$ cat config.mk
export PLATFORM = ihp-sg13g2
export DESIGN_NAME = mult_accumulator
export DESIGN_NICKNAME = d
export VERILOG_FILES = /design/src/rtl/mult_pkg.sv /design/src/rtl/acc_sat_add.sv /design/src/rtl/mult_accumulator.sv
export SDC_FILE = /design/constraint.sdc
export NUM_CORES = 1
export LEC_CHECK = 0
export BUFFER_PORTS_ARGS = -buffer_cell sg13g2_buf_2
export CORE_ASPECT_RATIO = 0.7
export CORE_MARGIN = 24
export CORE_UTILIZATION = 60
export CTS_CLUSTER_SIZE = 6
export DETAILED_ROUTE_END_ITERATION = 8
export GPL_ROUTABILITY_DRIVEN = 0
export MAX_ROUTING_LAYER = Metal4
export PLACE_DENSITY = 0.87
export SLEW_MARGIN = 20
export SYNTH_ARGS = -nofsm -noshare
export SYNTH_HDL_FRONTEND = slang
export SYNTH_SLANG_ARGS = --single-unit
$ cat constraint.sdc
create_clock -name clk -period 2.75 [get_ports clk]
set_input_delay 0.55 -clock clk [delete_from_list [all_inputs] [get_ports clk]]
set_output_delay 0.55 -clock clk [all_outputs]
set_load 0.01 [all_outputs]
$ cat src/rtl/mult_pkg.sv
// Shared types, default widths and saturation-limit helper for the multiply-accumulate block.
package mult_pkg;

  localparam int IN_WIDTH_DEF  = 16;
  localparam int ACC_WIDTH_DEF = 40;
  localparam int CNT_WIDTH_DEF = 16;

  typedef enum logic [1:0] {
    IDLE  = 2'd0,
    ACCUM = 2'd1,
    HOLD  = 2'd2
  } state_e;

  typedef struct packed {
    logic signed [63:0] max_v;
    logic signed [63:0] min_v;
  } sat_lim_t;

  // Largest and smallest two's-complement values representable in `width` bits (width <= 64).
  function automatic sat_lim_t sat_limits(input int unsigned width);
    sat_lim_t lim;
    lim.min_v = -(64'sd1 <<< (width - 32'd1));
    lim.max_v = (64'sd1 <<< (width - 32'd1)) - 64'sd1;
    return lim;
  endfunction

endpackage

$ cat src/rtl/acc_sat_add.sv
// Signed accumulator adder with overflow detection; clamps on overflow when ACC_SAT_EN is defined,
// otherwise wraps modulo 2^ACC_WIDTH.
module acc_sat_add
  import mult_pkg::*;
#(
  parameter int ACC_WIDTH = ACC_WIDTH_DEF
) (
  input  logic [ACC_WIDTH-1:0] a_i,
  input  logic [ACC_WIDTH-1:0] b_i,
  output logic [ACC_WIDTH-1:0] sum_o,
  output logic                 ovf_o
);

  logic [ACC_WIDTH-1:0] raw_s;
  logic                 ovf_s;

  assign raw_s = a_i + b_i;
  // Overflow only when both operands share a sign and the result's sign differs.
  assign ovf_s = (a_i[ACC_WIDTH-1] == b_i[ACC_WIDTH-1]) && (raw_s[ACC_WIDTH-1] != a_i[ACC_WIDTH-1]);
  assign ovf_o = ovf_s;

`ifdef ACC_SAT_EN
  localparam sat_lim_t             LIM     = sat_limits(ACC_WIDTH);
  localparam logic [ACC_WIDTH-1:0] ACC_MAX = LIM.max_v[ACC_WIDTH-1:0];
  localparam logic [ACC_WIDTH-1:0] ACC_MIN = LIM.min_v[ACC_WIDTH-1:0];

  // Clamp toward the sign of the operands on overflow.
  always_comb begin
    sum_o = raw_s;
    if (!ovf_s) begin
      sum_o = raw_s;
    end else if (a_i[ACC_WIDTH-1]) begin
      sum_o = ACC_MIN;
    end else begin
      sum_o = ACC_MAX;
    end
  end
`else
  assign sum_o = raw_s;
`endif

endmodule

$ cat src/rtl/mult_accumulator.sv
// Accumulates a stream of signed products into one sum per in_last-terminated packet.
// Optional ACC_SAT_EN macro selects saturating instead of wrapping accumulation.
module mult_accumulator
  import mult_pkg::*;
#(
  parameter int IN_WIDTH   = IN_WIDTH_DEF,
  parameter int PROD_WIDTH = 2 * IN_WIDTH,
  parameter int ACC_WIDTH  = ACC_WIDTH_DEF,
  parameter int CNT_WIDTH  = CNT_WIDTH_DEF
) (
  input  logic                  clk,
  input  logic                  rst_n,
  input  logic                  in_valid,
  output logic                  in_ready,
  input  logic [PROD_WIDTH-1:0] in_prod,
  input  logic                  in_last,
  output logic                  out_valid,
  input  logic                  out_ready,
  output logic [ACC_WIDTH-1:0]  out_acc,
  output logic [CNT_WIDTH-1:0]  out_count,
  output logic                  out_ovf
);

  state_e               state_q, state_d;
  logic [ACC_WIDTH-1:0] acc_q, acc_d;
  logic [CNT_WIDTH-1:0] cnt_q, cnt_d;
  logic                 ovf_q, ovf_d;
  logic                 in_ready_q, in_ready_d;
  logic                 out_valid_q, out_valid_d;
  logic [ACC_WIDTH-1:0] out_acc_q, out_acc_d;
  logic [CNT_WIDTH-1:0] out_count_q, out_count_d;
  logic                 out_ovf_q, out_ovf_d;

  logic                 xfer_s;
  logic [ACC_WIDTH-1:0] prod_ext_s;
  logic [ACC_WIDTH-1:0] sum_s;
  logic                 add_ovf_s;
  logic [CNT_WIDTH-1:0] cnt_inc_s;
  logic                 ovf_nxt_s;

  assign xfer_s     = in_valid && in_ready_q;
  assign prod_ext_s = ACC_WIDTH'($signed(in_prod));
  assign cnt_inc_s  = cnt_q + CNT_WIDTH'(1);
  assign ovf_nxt_s  = ovf_q | add_ovf_s;

  acc_sat_add #(
    .ACC_WIDTH (ACC_WIDTH)
  ) u_acc_sat_add (
    .a_i   (acc_q),
    .b_i   (prod_ext_s),
    .sum_o (sum_s),
    .ovf_o (add_ovf_s)
  );

  // Next-state, accumulator and result-register logic.
  always_comb begin
    state_d     = state_q;
    acc_d       = acc_q;
    cnt_d       = cnt_q;
    ovf_d       = ovf_q;
    out_valid_d = out_valid_q;
    out_acc_d   = out_acc_q;
    out_count_d = out_count_q;
    out_ovf_d   = out_ovf_q;
    case (state_q)
      IDLE, ACCUM: begin
        if (xfer_s) begin
          acc_d = sum_s;
          cnt_d = cnt_inc_s;
          ovf_d = ovf_nxt_s;
          if (in_last) begin
            out_valid_d = 1'b1;
            out_acc_d   = sum_s;
            out_count_d = cnt_inc_s;
            out_ovf_d   = ovf_nxt_s;
            state_d     = HOLD;
          end else begin
            state_d = ACCUM;
          end
        end else begin
          state_d = state_q;
        end
      end
      HOLD: begin
        // Result registers stay frozen until the consumer takes them.
        if (out_valid_q && out_ready) begin
          acc_d       = '0;
          cnt_d       = '0;
          ovf_d       = 1'b0;
          out_valid_d = 1'b0;
          out_acc_d   = '0;
          out_count_d = '0;
          out_ovf_d   = 1'b0;
          state_d     = IDLE;
        end else begin
          state_d = HOLD;
        end
      end
      default: begin
        acc_d       = '0;
        cnt_d       = '0;
        ovf_d       = 1'b0;
        out_valid_d = 1'b0;
        out_acc_d   = '0;
        out_count_d = '0;
        out_ovf_d   = 1'b0;
        state_d     = IDLE;
      end
    endcase
    in_ready_d = (state_d != HOLD);
  end

  // State and output registers with asynchronous reset.
  always_ff @(posedge clk or negedge rst_n) begin
    if (!rst_n) begin
      state_q     <= IDLE;
      acc_q       <= '0;
      cnt_q       <= '0;
      ovf_q       <= 1'b0;
      in_ready_q  <= 1'b0;
      out_valid_q <= 1'b0;
      out_acc_q   <= '0;
      out_count_q <= '0;
      out_ovf_q   <= 1'b0;
    end else begin
      state_q     <= state_d;
      acc_q       <= acc_d;
      cnt_q       <= cnt_d;
      ovf_q       <= ovf_d;
      in_ready_q  <= in_ready_d;
      out_valid_q <= out_valid_d;
      out_acc_q   <= out_acc_d;
      out_count_q <= out_count_d;
      out_ovf_q   <= out_ovf_d;
    end
  end

  assign in_ready  = in_ready_q;
  assign out_valid = out_valid_q;
  assign out_acc   = out_acc_q;
  assign out_count = out_count_q;
  assign out_ovf   = out_ovf_q;

endmodule

Yosys cells after proc, flatten, opt, wreduce, memory -nomap -nowiden
Cells that the tools add are included.
Widths: inputs -> output; s select.
{ "classes": {"addsub": 2, "eq_ne": 8, "muxes": 25, "bitwise_logic": 1, "reduce_logical": 7} }
{ "op_table": {"columns": ["cell", "n"], "rows": [
  ["$mux 40", 4],
  ["$pmux 40 s2", 2],
  ["$mux 16", 4],
  ["$pmux 16 s2", 2],
  ["$add 40x40->40", 1],
  ["$add 16x1->16 const B", 1],
  ["$ne 2x2->1 const B", 4],
  ["$mux 1", 6],
  ["$mux 2", 3],
  ["$pmux 1 s2", 3],
  ["$pmux 2 s2", 1],
  ["$logic_and 1x1->1", 3],
  ["$reduce_and 3->1", 1],
  ["$eq 2x1->1 const B", 1],
  ["$eq 2x2->1 const B", 1],
  ["$logic_not 2->1", 1],
  ["$reduce_and 2->1", 1],
  ["$reduce_or 2->1", 1],
  ["$eq 1x1->1", 1],
  ["$ne 1x1->1", 1],
  ["$or 1x1->1", 1]
]} }
{ "totals": {"regBits": 118, "in_bits": 37, "elab_cells": 52} }

Longest topological paths before layout
Gate-level depths: netlist of run 1.
{ "depth": {"ltp_word": 7, "ltp_mapped": 15} }

By module
Synthesis of run 1 repeated with hierarchy kept, for this count alone.
{ "hier_totals": {"hier_cells": 873, "area_unflattened_um2": 14120.9} }
{ "by_module_without_submodules": {"columns": ["mod", "n_inst", "cells_each", "area_each_um2"], "rows": [
  ["mult_accumulator", 1, 452, 9645.2],
  ["acc_sat_add", 1, 421, 4475.7]
]} }

Least setup slack after synthesis of run 1
Ideal clock, no wire load.
{ "synth_path": {"path_type": "input to register", "startpoint": "in in_prod[11]", "endpoint": "reg acc_q[38]", "setup_time_ns": 0.119, "arrival_ns": 2.227, "t_required_ns": 2.631, "setup_slack_ns": 0.404, "path_stages": 14, "path_cell_list": "buf_2 nor2_1 o21ai_1 a221oi_1 nand4_1 nor2_1 a21oi_2 nand4_1 nand3_1 a221oi_1 buf_4 mux2_2 mux2_1 a21o_1"} }
{ "synth_between": {"elab_chain_cells": 3} }
{ "synth_lines": {"columns": ["element", "line", "rtl"], "rows": [
  ["start, declared", "mult_accumulator.sv:15", "input logic [PROD_WIDTH-1:0] in_prod,"],
  ["$add 40x40->40", "acc_sat_add.sv:17", "assign raw_s = a_i + b_i;"],
  ["$mux 40", "mult_accumulator.sv:67", "if (xfer_s) begin"],
  ["$pmux 40 s2", "mult_accumulator.sv:65", "case (state_q)"],
  ["end signal, assigned", "mult_accumulator.sv:117", "acc_q <= '0;"],
  ["end signal, assigned", "mult_accumulator.sv:127", "acc_q <= acc_d;"],
  ["end, declared", "mult_accumulator.sv:25", "logic [ACC_WIDTH-1:0] acc_q, acc_d;"]
]} }
Every way passes these cells. The select of a mux whose other input is x is not followed.
A chain may end at the register's enable or synchronous reset.

Worst setup path in the final report of run 1
{ "layout_path": {"startpoint": "reg acc_q[5]", "endpoint": "reg acc_q[36]"} }
{ "layout_between": {"elab_chain_cells": 3} }
{ "layout_lines": {"columns": ["element", "line"], "rows": [
  ["$add 40x40->40", "acc_sat_add.sv:17"],
  ["$mux 40", "mult_accumulator.sv:67"],
  ["$pmux 40 s2", "mult_accumulator.sv:65"]
]} }
Every way passes these cells. The select of a mux whose other input is x is not followed.

==> results of run 1 <==
stage by stage:
stage,instances,hold WS (ns),instance area [sq um]
3_5_place_dp,1060,0.277,14800
3_3_place_gp,1060,0.271,14800
4_1_cts,1119,0.283,16400
5_1_grt,1119,0.293,16400
6_report,1119,0.279,16400
2_1_floorplan,977,0.268,14300
worst max-delay path, delay by kind of cell (launching register included):
kind	cells	cell delay [ns]
AO/OA/AOI/OAI	6	0.92
buffers and inverters	2	0.30
flip-flops	1	0.22
multiplexers	2	0.33
AND/OR/NAND/NOR	4	0.65
sequential cells by signal, indices dropped and copies added, names as in the netlist:
register	count
acc_q	40
out_acc	40
cnt_q	16
out_count	16
state_q	2
in_ready	1
out_ovf	1
out_valid	1
ovf_q	1
layer usage:
layer | track usage [%] | share of wire (%)
Metal5 | - | 0
Metal4 | 0.204 | 4.5
Metal3 | 15.5 | 46
Metal2 | 22.6 | 49
cell families (layout without fill, tap and decap cells):
group | count (synthesis) | count (layout) | synth area share (%)
DFF | 118 | 118 | 40.5
xor gates and xnor gates | 90 | 90 | 9.16
muxes | 29 | 29 | 3.77
and+or+nand+nor | 372 | 372 | 22.3
AOI/OAI and AO/OA | 227 | 227 | 16.0
buffers and inverters | 141 | 283 | 8.22
area by class of cell:
cell class	count	area, sq um	share of cell area, %
Timing Repair Buffer	178	1470	9.00
Multi-Input combinational cell	718	7310	44.6
Inverter	46	250	1.53
Sequential cell	118	5780	35.3
Clock buffer	49	1500	9.19
Clock inverter	10	54.4	0.332
Yosys cell counts, types with 7 or more instances:
master and instances:
or2_1 10, nor2b_1 18, nand4_1 16, a221oi_1 9
o21ai_1 104, buf_1 72, inv_1 46, a21oi_1 59
a22oi_1 15, nor3_1 60, xnor2_1 43, buf_8 8
nor2_1 60, mux2_1 23, buf_4 7, dfrbpq_1 118
a21o_1 37, xor2_1 47, nand2_1 120, nor4_1 8
buf_2 7, and2_1 17, nand3_1 36
worst paths after layout:
| path | from | end | slack (ns) | depth (start not counted) |
|---|---|---|---|---|
| hold reg to reg | out_acc[12]$_DFFE_PN0P_ | out_acc[12]$_DFFE_PN0P_ | 0.28 | 2 |
| setup / recovery | acc_q[5]$_DFFE_PN0P_ | acc_q[36]$_DFFE_PN0P_ | 0.23 | 14 |
| max in group asynchronous | rst_n | out_acc[13]$_DFFE_PN0P_ | 1.60 | 4 |
| setup reg to reg | acc_q[5]$_DFFE_PN0P_ | acc_q[36]$_DFFE_PN0P_ | 0.23 | 14 |
| min in group asynchronous | rst_n | out_count[4]$_DFFE_PN0P_ | 0.43 | 1 |
| hold / removal | out_acc[12]$_DFFE_PN0P_ | out_acc[12]$_DFFE_PN0P_ | 0.28 | 2 |
power by group:
group	internal (mW)	switching, mW
Clock	1.73	0.702
Combinational	1.35	1.83
Sequential	3.24	0.427
==> reports/metrics.yaml, run 1 <==
outcome:
  status: "finished, violations left"
  violations: "fanout limit"
run:
  max-cap-violations: 0
route:
  wl_per_cell_microns: 26.1
  finalWirelength_mm: 29.2
  drcViolationCount: 0
  vias: 7208
  ant_nets: 0
  routed-wl-metal4_mm: 1.30
  viasPerCell: 6.44
  first_iter_violations: 378
  metal3WireLength_mm: 13.6
  firstDrtPassIters: 4
  wl_metal2_mm: 14.3
worst_setup_path:
  worstPathMaxFanout: 7
  crit_chain: "buf_1, o21ai_1, a221oi_1, a221oi_1, nor3_2, nand3_1, a21oi_2, nand4_1, nand3_1, o21ai_1, buf_4, mux2_2, mux2_1, a21o_1"
  critPathMaxStageDelay_ns: 0.23
  endpoint_kind: "register"
  path_class: "register to register"
  cp_data_required_time_ns: 3.00
  cp_slowest_cell: "nand3_1"
  arrival_ns: 2.77
  crit_path_start_kind: "register"
clock_network:
  numClockSinks: 118
  holdBufCountCts: 0
  cts_buffer_depth: 3
  clock_latency_ns: 0.37
  cts_tree: "done"
  clkTransAtPathRegs_ns: 0.02
  h-tree-depth: 5
  cts_inserted_buffers: 49
  cts_setup_buffers: 0
  ctsResizeCount: 0
  clock-root-buffer: "buf_8"
logic_synthesis:
  synth_fp_nets: 1014
  ys_warn_count: 1
  ys_ff_latch: 118
  synth_cell_type_count: 36
  synth_area_leader_cell: "dfrbpq_1"
  ys_top_cells_by_area: "dfrbpq_1, o21ai_1, nand2_1"
  ys_seq_area_share_pct: 40.5
  ys.flop_type: "dfrbpq_1"
  syn_inst: 977
  avgSynthCellArea_sq_um: 14.6
  yosys.area.top_type_share_pct: 40.5
  synth_area_sq_um: 14300
final_layout:
  nets: 1148
  insertedDiodeCount: 0
  drive_above_1_share_pct: 14.6
  syn2layout_area_growth_pct: 14.8
  layout_commonest_cell: "nand2_1"
  utilization_pct: 71.4
  n_fill_cell: 1028
  final_cell_mix: "nand2_1, dfrbpq_1, o21ai_1, buf_2, buf_1"
floorplanning:
  die_x_microns: 232
  initial_utilization_pct: 62.2
  ios: 96
  die-area_sq_um: 41100
  die_h_microns: 177
  coreArea_sq_um: 22900
  rows: 33
  tap_cells: 0
power_and_ir_drop:
  ir_worst_vdd_mv: 11.9
  p_total_mw: 9.27
  p_leak_nw: 532
  p_per_area_nw_per_um2: 566
timing:
  fin_worst_skew_ns: 0.00953
  timing.final.hold_violations: 0
  drv_slew: 0
  setup_violations: 0
  slew_headroom_pct: 83.9
  finalSetupTns_ns: 0
  grt_setup_unrepaired: "false"
  period_needed_ns: 2.52
  drv_fanout: 1
  setup_ws_ns: 0.225
  fmax_mhz: 396
  period_share_pct: 91.8
  worst_slew_pin_slew_ns: 0.403
place:
  port-buffer-count: 95
  pre_cts_ws_ns: -0.00923
  hpwlAfterDp_mm: 21.9
grt:
  antenna_found_initial: 0
  grt_pass1_vias: 7217
  grt_pass1_wl_mm: 46.2
  grt.total_usage_pct: 13.0
  overflow: 0
  grt_max_degree: 17
min_path:
  hp-class: "register to register"
No activity file was read; power rests on OpenSTA's default activity.
==> run 2, diff against run 1 <==
- CORE_ASPECT_RATIO: 0.7 -> 0.8
- PLACE_DENSITY: 0.87 -> 0.83
==> run 2 against run 1 <==
  * The flow still finishes with violations (fanout limit)
  * Register-to-register slack improved by 0.11 ns
  * Critical path depth stayed put
  * Final area is 0.16% lower
  * Maximum frequency is 4.6% higher
  * Final cell count is 0.36% lower
  * Clock skew hardly changed
  * Sequential share of layout area up 0.055 points
  * Largest cell class unchanged
  * Sequential power barely moved
  * Die area decreased by 0.35%
  * Wire length is 4.6% lower
==> reports/metrics.yaml, run 2 (synthesized netlist as in run 1, its figures left out) <==
route:
  vias: 6997  # -2.9%
  wl_metal2_mm: 14.3  # about the same
  first_iter_violations: 491  # +30%
  wl_per_cell_microns: 25.0  # -4.3%
  viasPerCell: 6.28  # -2.6%
  drcViolationCount: 0  # unchanged
  routed-wl-metal4_mm: 1.09  # -17%
  ant_nets: 0  # unchanged
  firstDrtPassIters: 5  # +1
  finalWirelength_mm: 27.9  # -4.6%
  metal3WireLength_mm: 12.4  # -8.4%
grt:
  grt_pass1_wl_mm: 44.5  # -3.8%
  grt_max_degree: 17  # unchanged
  overflow: 0  # unchanged
  grt_pass1_vias: 7004  # -3.0%
  grt.total_usage_pct: 12.7  # -0.33 points
  antenna_found_initial: 0  # unchanged
final_layout:
  nets: 1144  # -0.35%
  layout_commonest_cell: "nand2_1"
  syn2layout_area_growth_pct: 14.6
  utilization_pct: 71.7  # +0.31 points
  final_cell_mix: "nand2_1, dfrbpq_1, o21ai_1, buf_2, buf_1"
  insertedDiodeCount: 0  # unchanged
  n_fill_cell: 1077  # +4.8%
  fin_area_sq_um: 16300  # -0.16%
  drive_above_1_share_pct: 15.1  # +0.50 points
worst_setup_path:
  critical_path.endpoint: "acc_q[32]$_DFFE_PN0P_"
  cp_data_required_time_ns: 3.00  # about the same
  path_depth: 14  # unchanged
  crit_path_start_kind: "register"
  endpoint_kind: "register"
  ff2ff_path_depth: 14  # unchanged
  arrival_ns: 2.66  # -0.11 ns
  path_class: "register to register"
  crit_chain: "buf_1, o21ai_1, a221oi_1, a221oi_1, nor3_2, nand3_1, a21oi_2, nand4_1, nand3_1, o21ai_1, buf_2, mux2_2, mux2_1, a21o_1"
  critPathTopFamily: "compound AO/OA/AOI/OAI gates"
  cp.buffers_inverters: 2  # unchanged
  reg2reg_from: "acc_q[5]$_DFFE_PN0P_"
  r2r_end: "acc_q[32]$_DFFE_PN0P_"
  rrSetupSlack_ns: 0.34  # +0.11 ns
  cp_slowest_cell: "nand3_1"
  setup.worst_path.start: "acc_q[5]$_DFFE_PN0P_"
  worstPathMaxFanout: 8  # +1
  critPathMaxStageDelay_ns: 0.22  # about the same
power_and_ir_drop:
  power.share.clock_pct: 26.3  # about the same
  combPwrFrac_pct: 33.9  # -0.3 points
  power.switching_mw: 2.87  # -2.8%
  pwr-share-seq_pct: 39.8  # +0.3 points
  swShare_pct: 31.3  # -0.60 points
  ir_worst_vdd_mv: 7.60  # -36%
  p_leak_nw: 514  # -3.2%
  p_per_area_nw_per_um2: 562  # -0.75%
  p_int_mw: 6.32  # about the same
timing:
  period_needed_ns: 2.41  # -0.111 ns
  grt_setup_unrepaired: "false"
  drv_fanout: 1  # unchanged
  timing.final.hold_violations: 0  # unchanged
  fin_worst_skew_ns: 0.00994  # +0.000407 ns
  period_share_pct: 87.8  # -4.0 points
  timing.hold.ws_ns: 0.276  # -0.00313 ns
  worst_slew_pin_slew_ns: 0.391  # -0.0118 ns
  fmax_mhz: 414  # +4.6%
  finalSetupTns_ns: 0  # unchanged
  drv_slew: 0  # unchanged
  setup_violations: 0  # unchanged
  slew_headroom_pct: 84.4  # +0.47 points
clock_network:
  cts_tree: "done"
  cts_setup_buffers: 0  # unchanged
  clock_latency_ns: 0.37  # about the same
  cts_inserted_buffers: 49  # unchanged
  h-tree-depth: 5  # unchanged
  holdBufCountCts: 0  # unchanged
  clock-root-buffer: "buf_8"
  clkTransAtPathRegs_ns: 0.02  # about the same
  ctsResizeCount: 0  # unchanged
  cts_buffer_depth: 3  # unchanged
  numClockSinks: 118  # unchanged
place:
  hpwlAfterDp_mm: 21.2  # -3.4%
  dpl_cell_area_sq_um: 14800  # -0.17%
  port-buffer-count: 95  # unchanged
floorplanning:
  coreArea_sq_um: 22800  # -0.59%
  initial_utilization_pct: 62.6  # +0.37 points
  ios: 96  # unchanged
  die_h_microns: 186  # +5.0%
  rows: 35  # +6.1%
  die_x_microns: 220  # -5.1%
  die-area_sq_um: 41000  # -0.35%
  tap_cells: 0  # unchanged
outcome:
  status: "finished, violations left"
  violations: "fanout limit"
min_path:
  hp-class: "register to register"
run:
  max-cap-violations: 0  # unchanged
## run 2: cell count changes in the layout (fill, tap and decap cells not counted)
cell   previous run  this run
buf_2            96       102
buf_4             1         0
buf_1            81        72
## run 2: tightest hold or removal path, cell delays in order (launching register included)
cell and delay (ns):
dfrbpq_1 0.17, nand2_1 0.03, o21ai_1 0.04
## run 2: area by class of cell
class | count | area [sq um] | area share (%)
Multi-Input combinational cell | 718 | 7310 | 44.7
Inverter | 46 | 250 | 1.53
Clock buffer | 49 | 1500 | 9.20
Timing Repair Buffer | 174 | 1450 | 8.86
Sequential cell | 118 | 5780 | 35.4
Clock inverter | 10 | 54.4 | 0.333
## run 2: per-stage QoR
stage / worst slack [ns] / total power [mW] / std cells
global route: 0.135 / 9.75 / 1115
CTS: 0.366 / 9.20 / 1115
detailed placement: 0.0724 / 6.75 / 1056
floorplan: 0.404 / 6.06 / 977
finish: 0.336 / 9.19 / 1115
global placement: 0.200 / 6.64 / 1056
## run 2: routing by layer
metal   share of wire [%]  global-route usage, %
Metal2                 51                   22.4
Metal4                3.9                  0.318
Metal3                 45                   14.7
Metal5                  0                      -
## run 2: how the worst min path moves through the flow
stage / depth (start not counted) / from / slack (ns) / end
after detailed placement: 2 / out_acc[7]$_DFFE_PN0P_ / 0.28 / out_acc[7]$_DFFE_PN0P_
after global placement: 2 / out_acc[12]$_DFFE_PN0P_ / 0.27 / out_acc[12]$_DFFE_PN0P_
after floorplan: 2 / state_q[0]$_DFF_PN0_ / 0.27 / state_q[0]$_DFF_PN0_
final: 2 / out_acc[12]$_DFFE_PN0P_ / 0.28 / out_acc[12]$_DFFE_PN0P_
after CTS: 2 / out_acc[12]$_DFFE_PN0P_ / 0.28 / out_acc[12]$_DFFE_PN0P_
after global routing: 2 / out_acc[26]$_DFFE_PN0P_ / 0.29 / out_acc[26]$_DFFE_PN0P_
## run 2: power by group through the flow
| stage | Clock [mW] | Combinational, mW | Sequential, mW |
|---|---|---|---|
| 6_report | 2.42 | 3.12 | 3.65 |
| 5_1_grt | 2.54 | 3.49 | 3.73 |
| 4_1_cts | 2.44 | 3.11 | 3.65 |
| 3_5_place_dp | 0 | 3.09 | 3.66 |
| 3_3_place_gp | 0 | 2.99 | 3.65 |
| 2_1_floorplan | 0 | 2.61 | 3.46 |
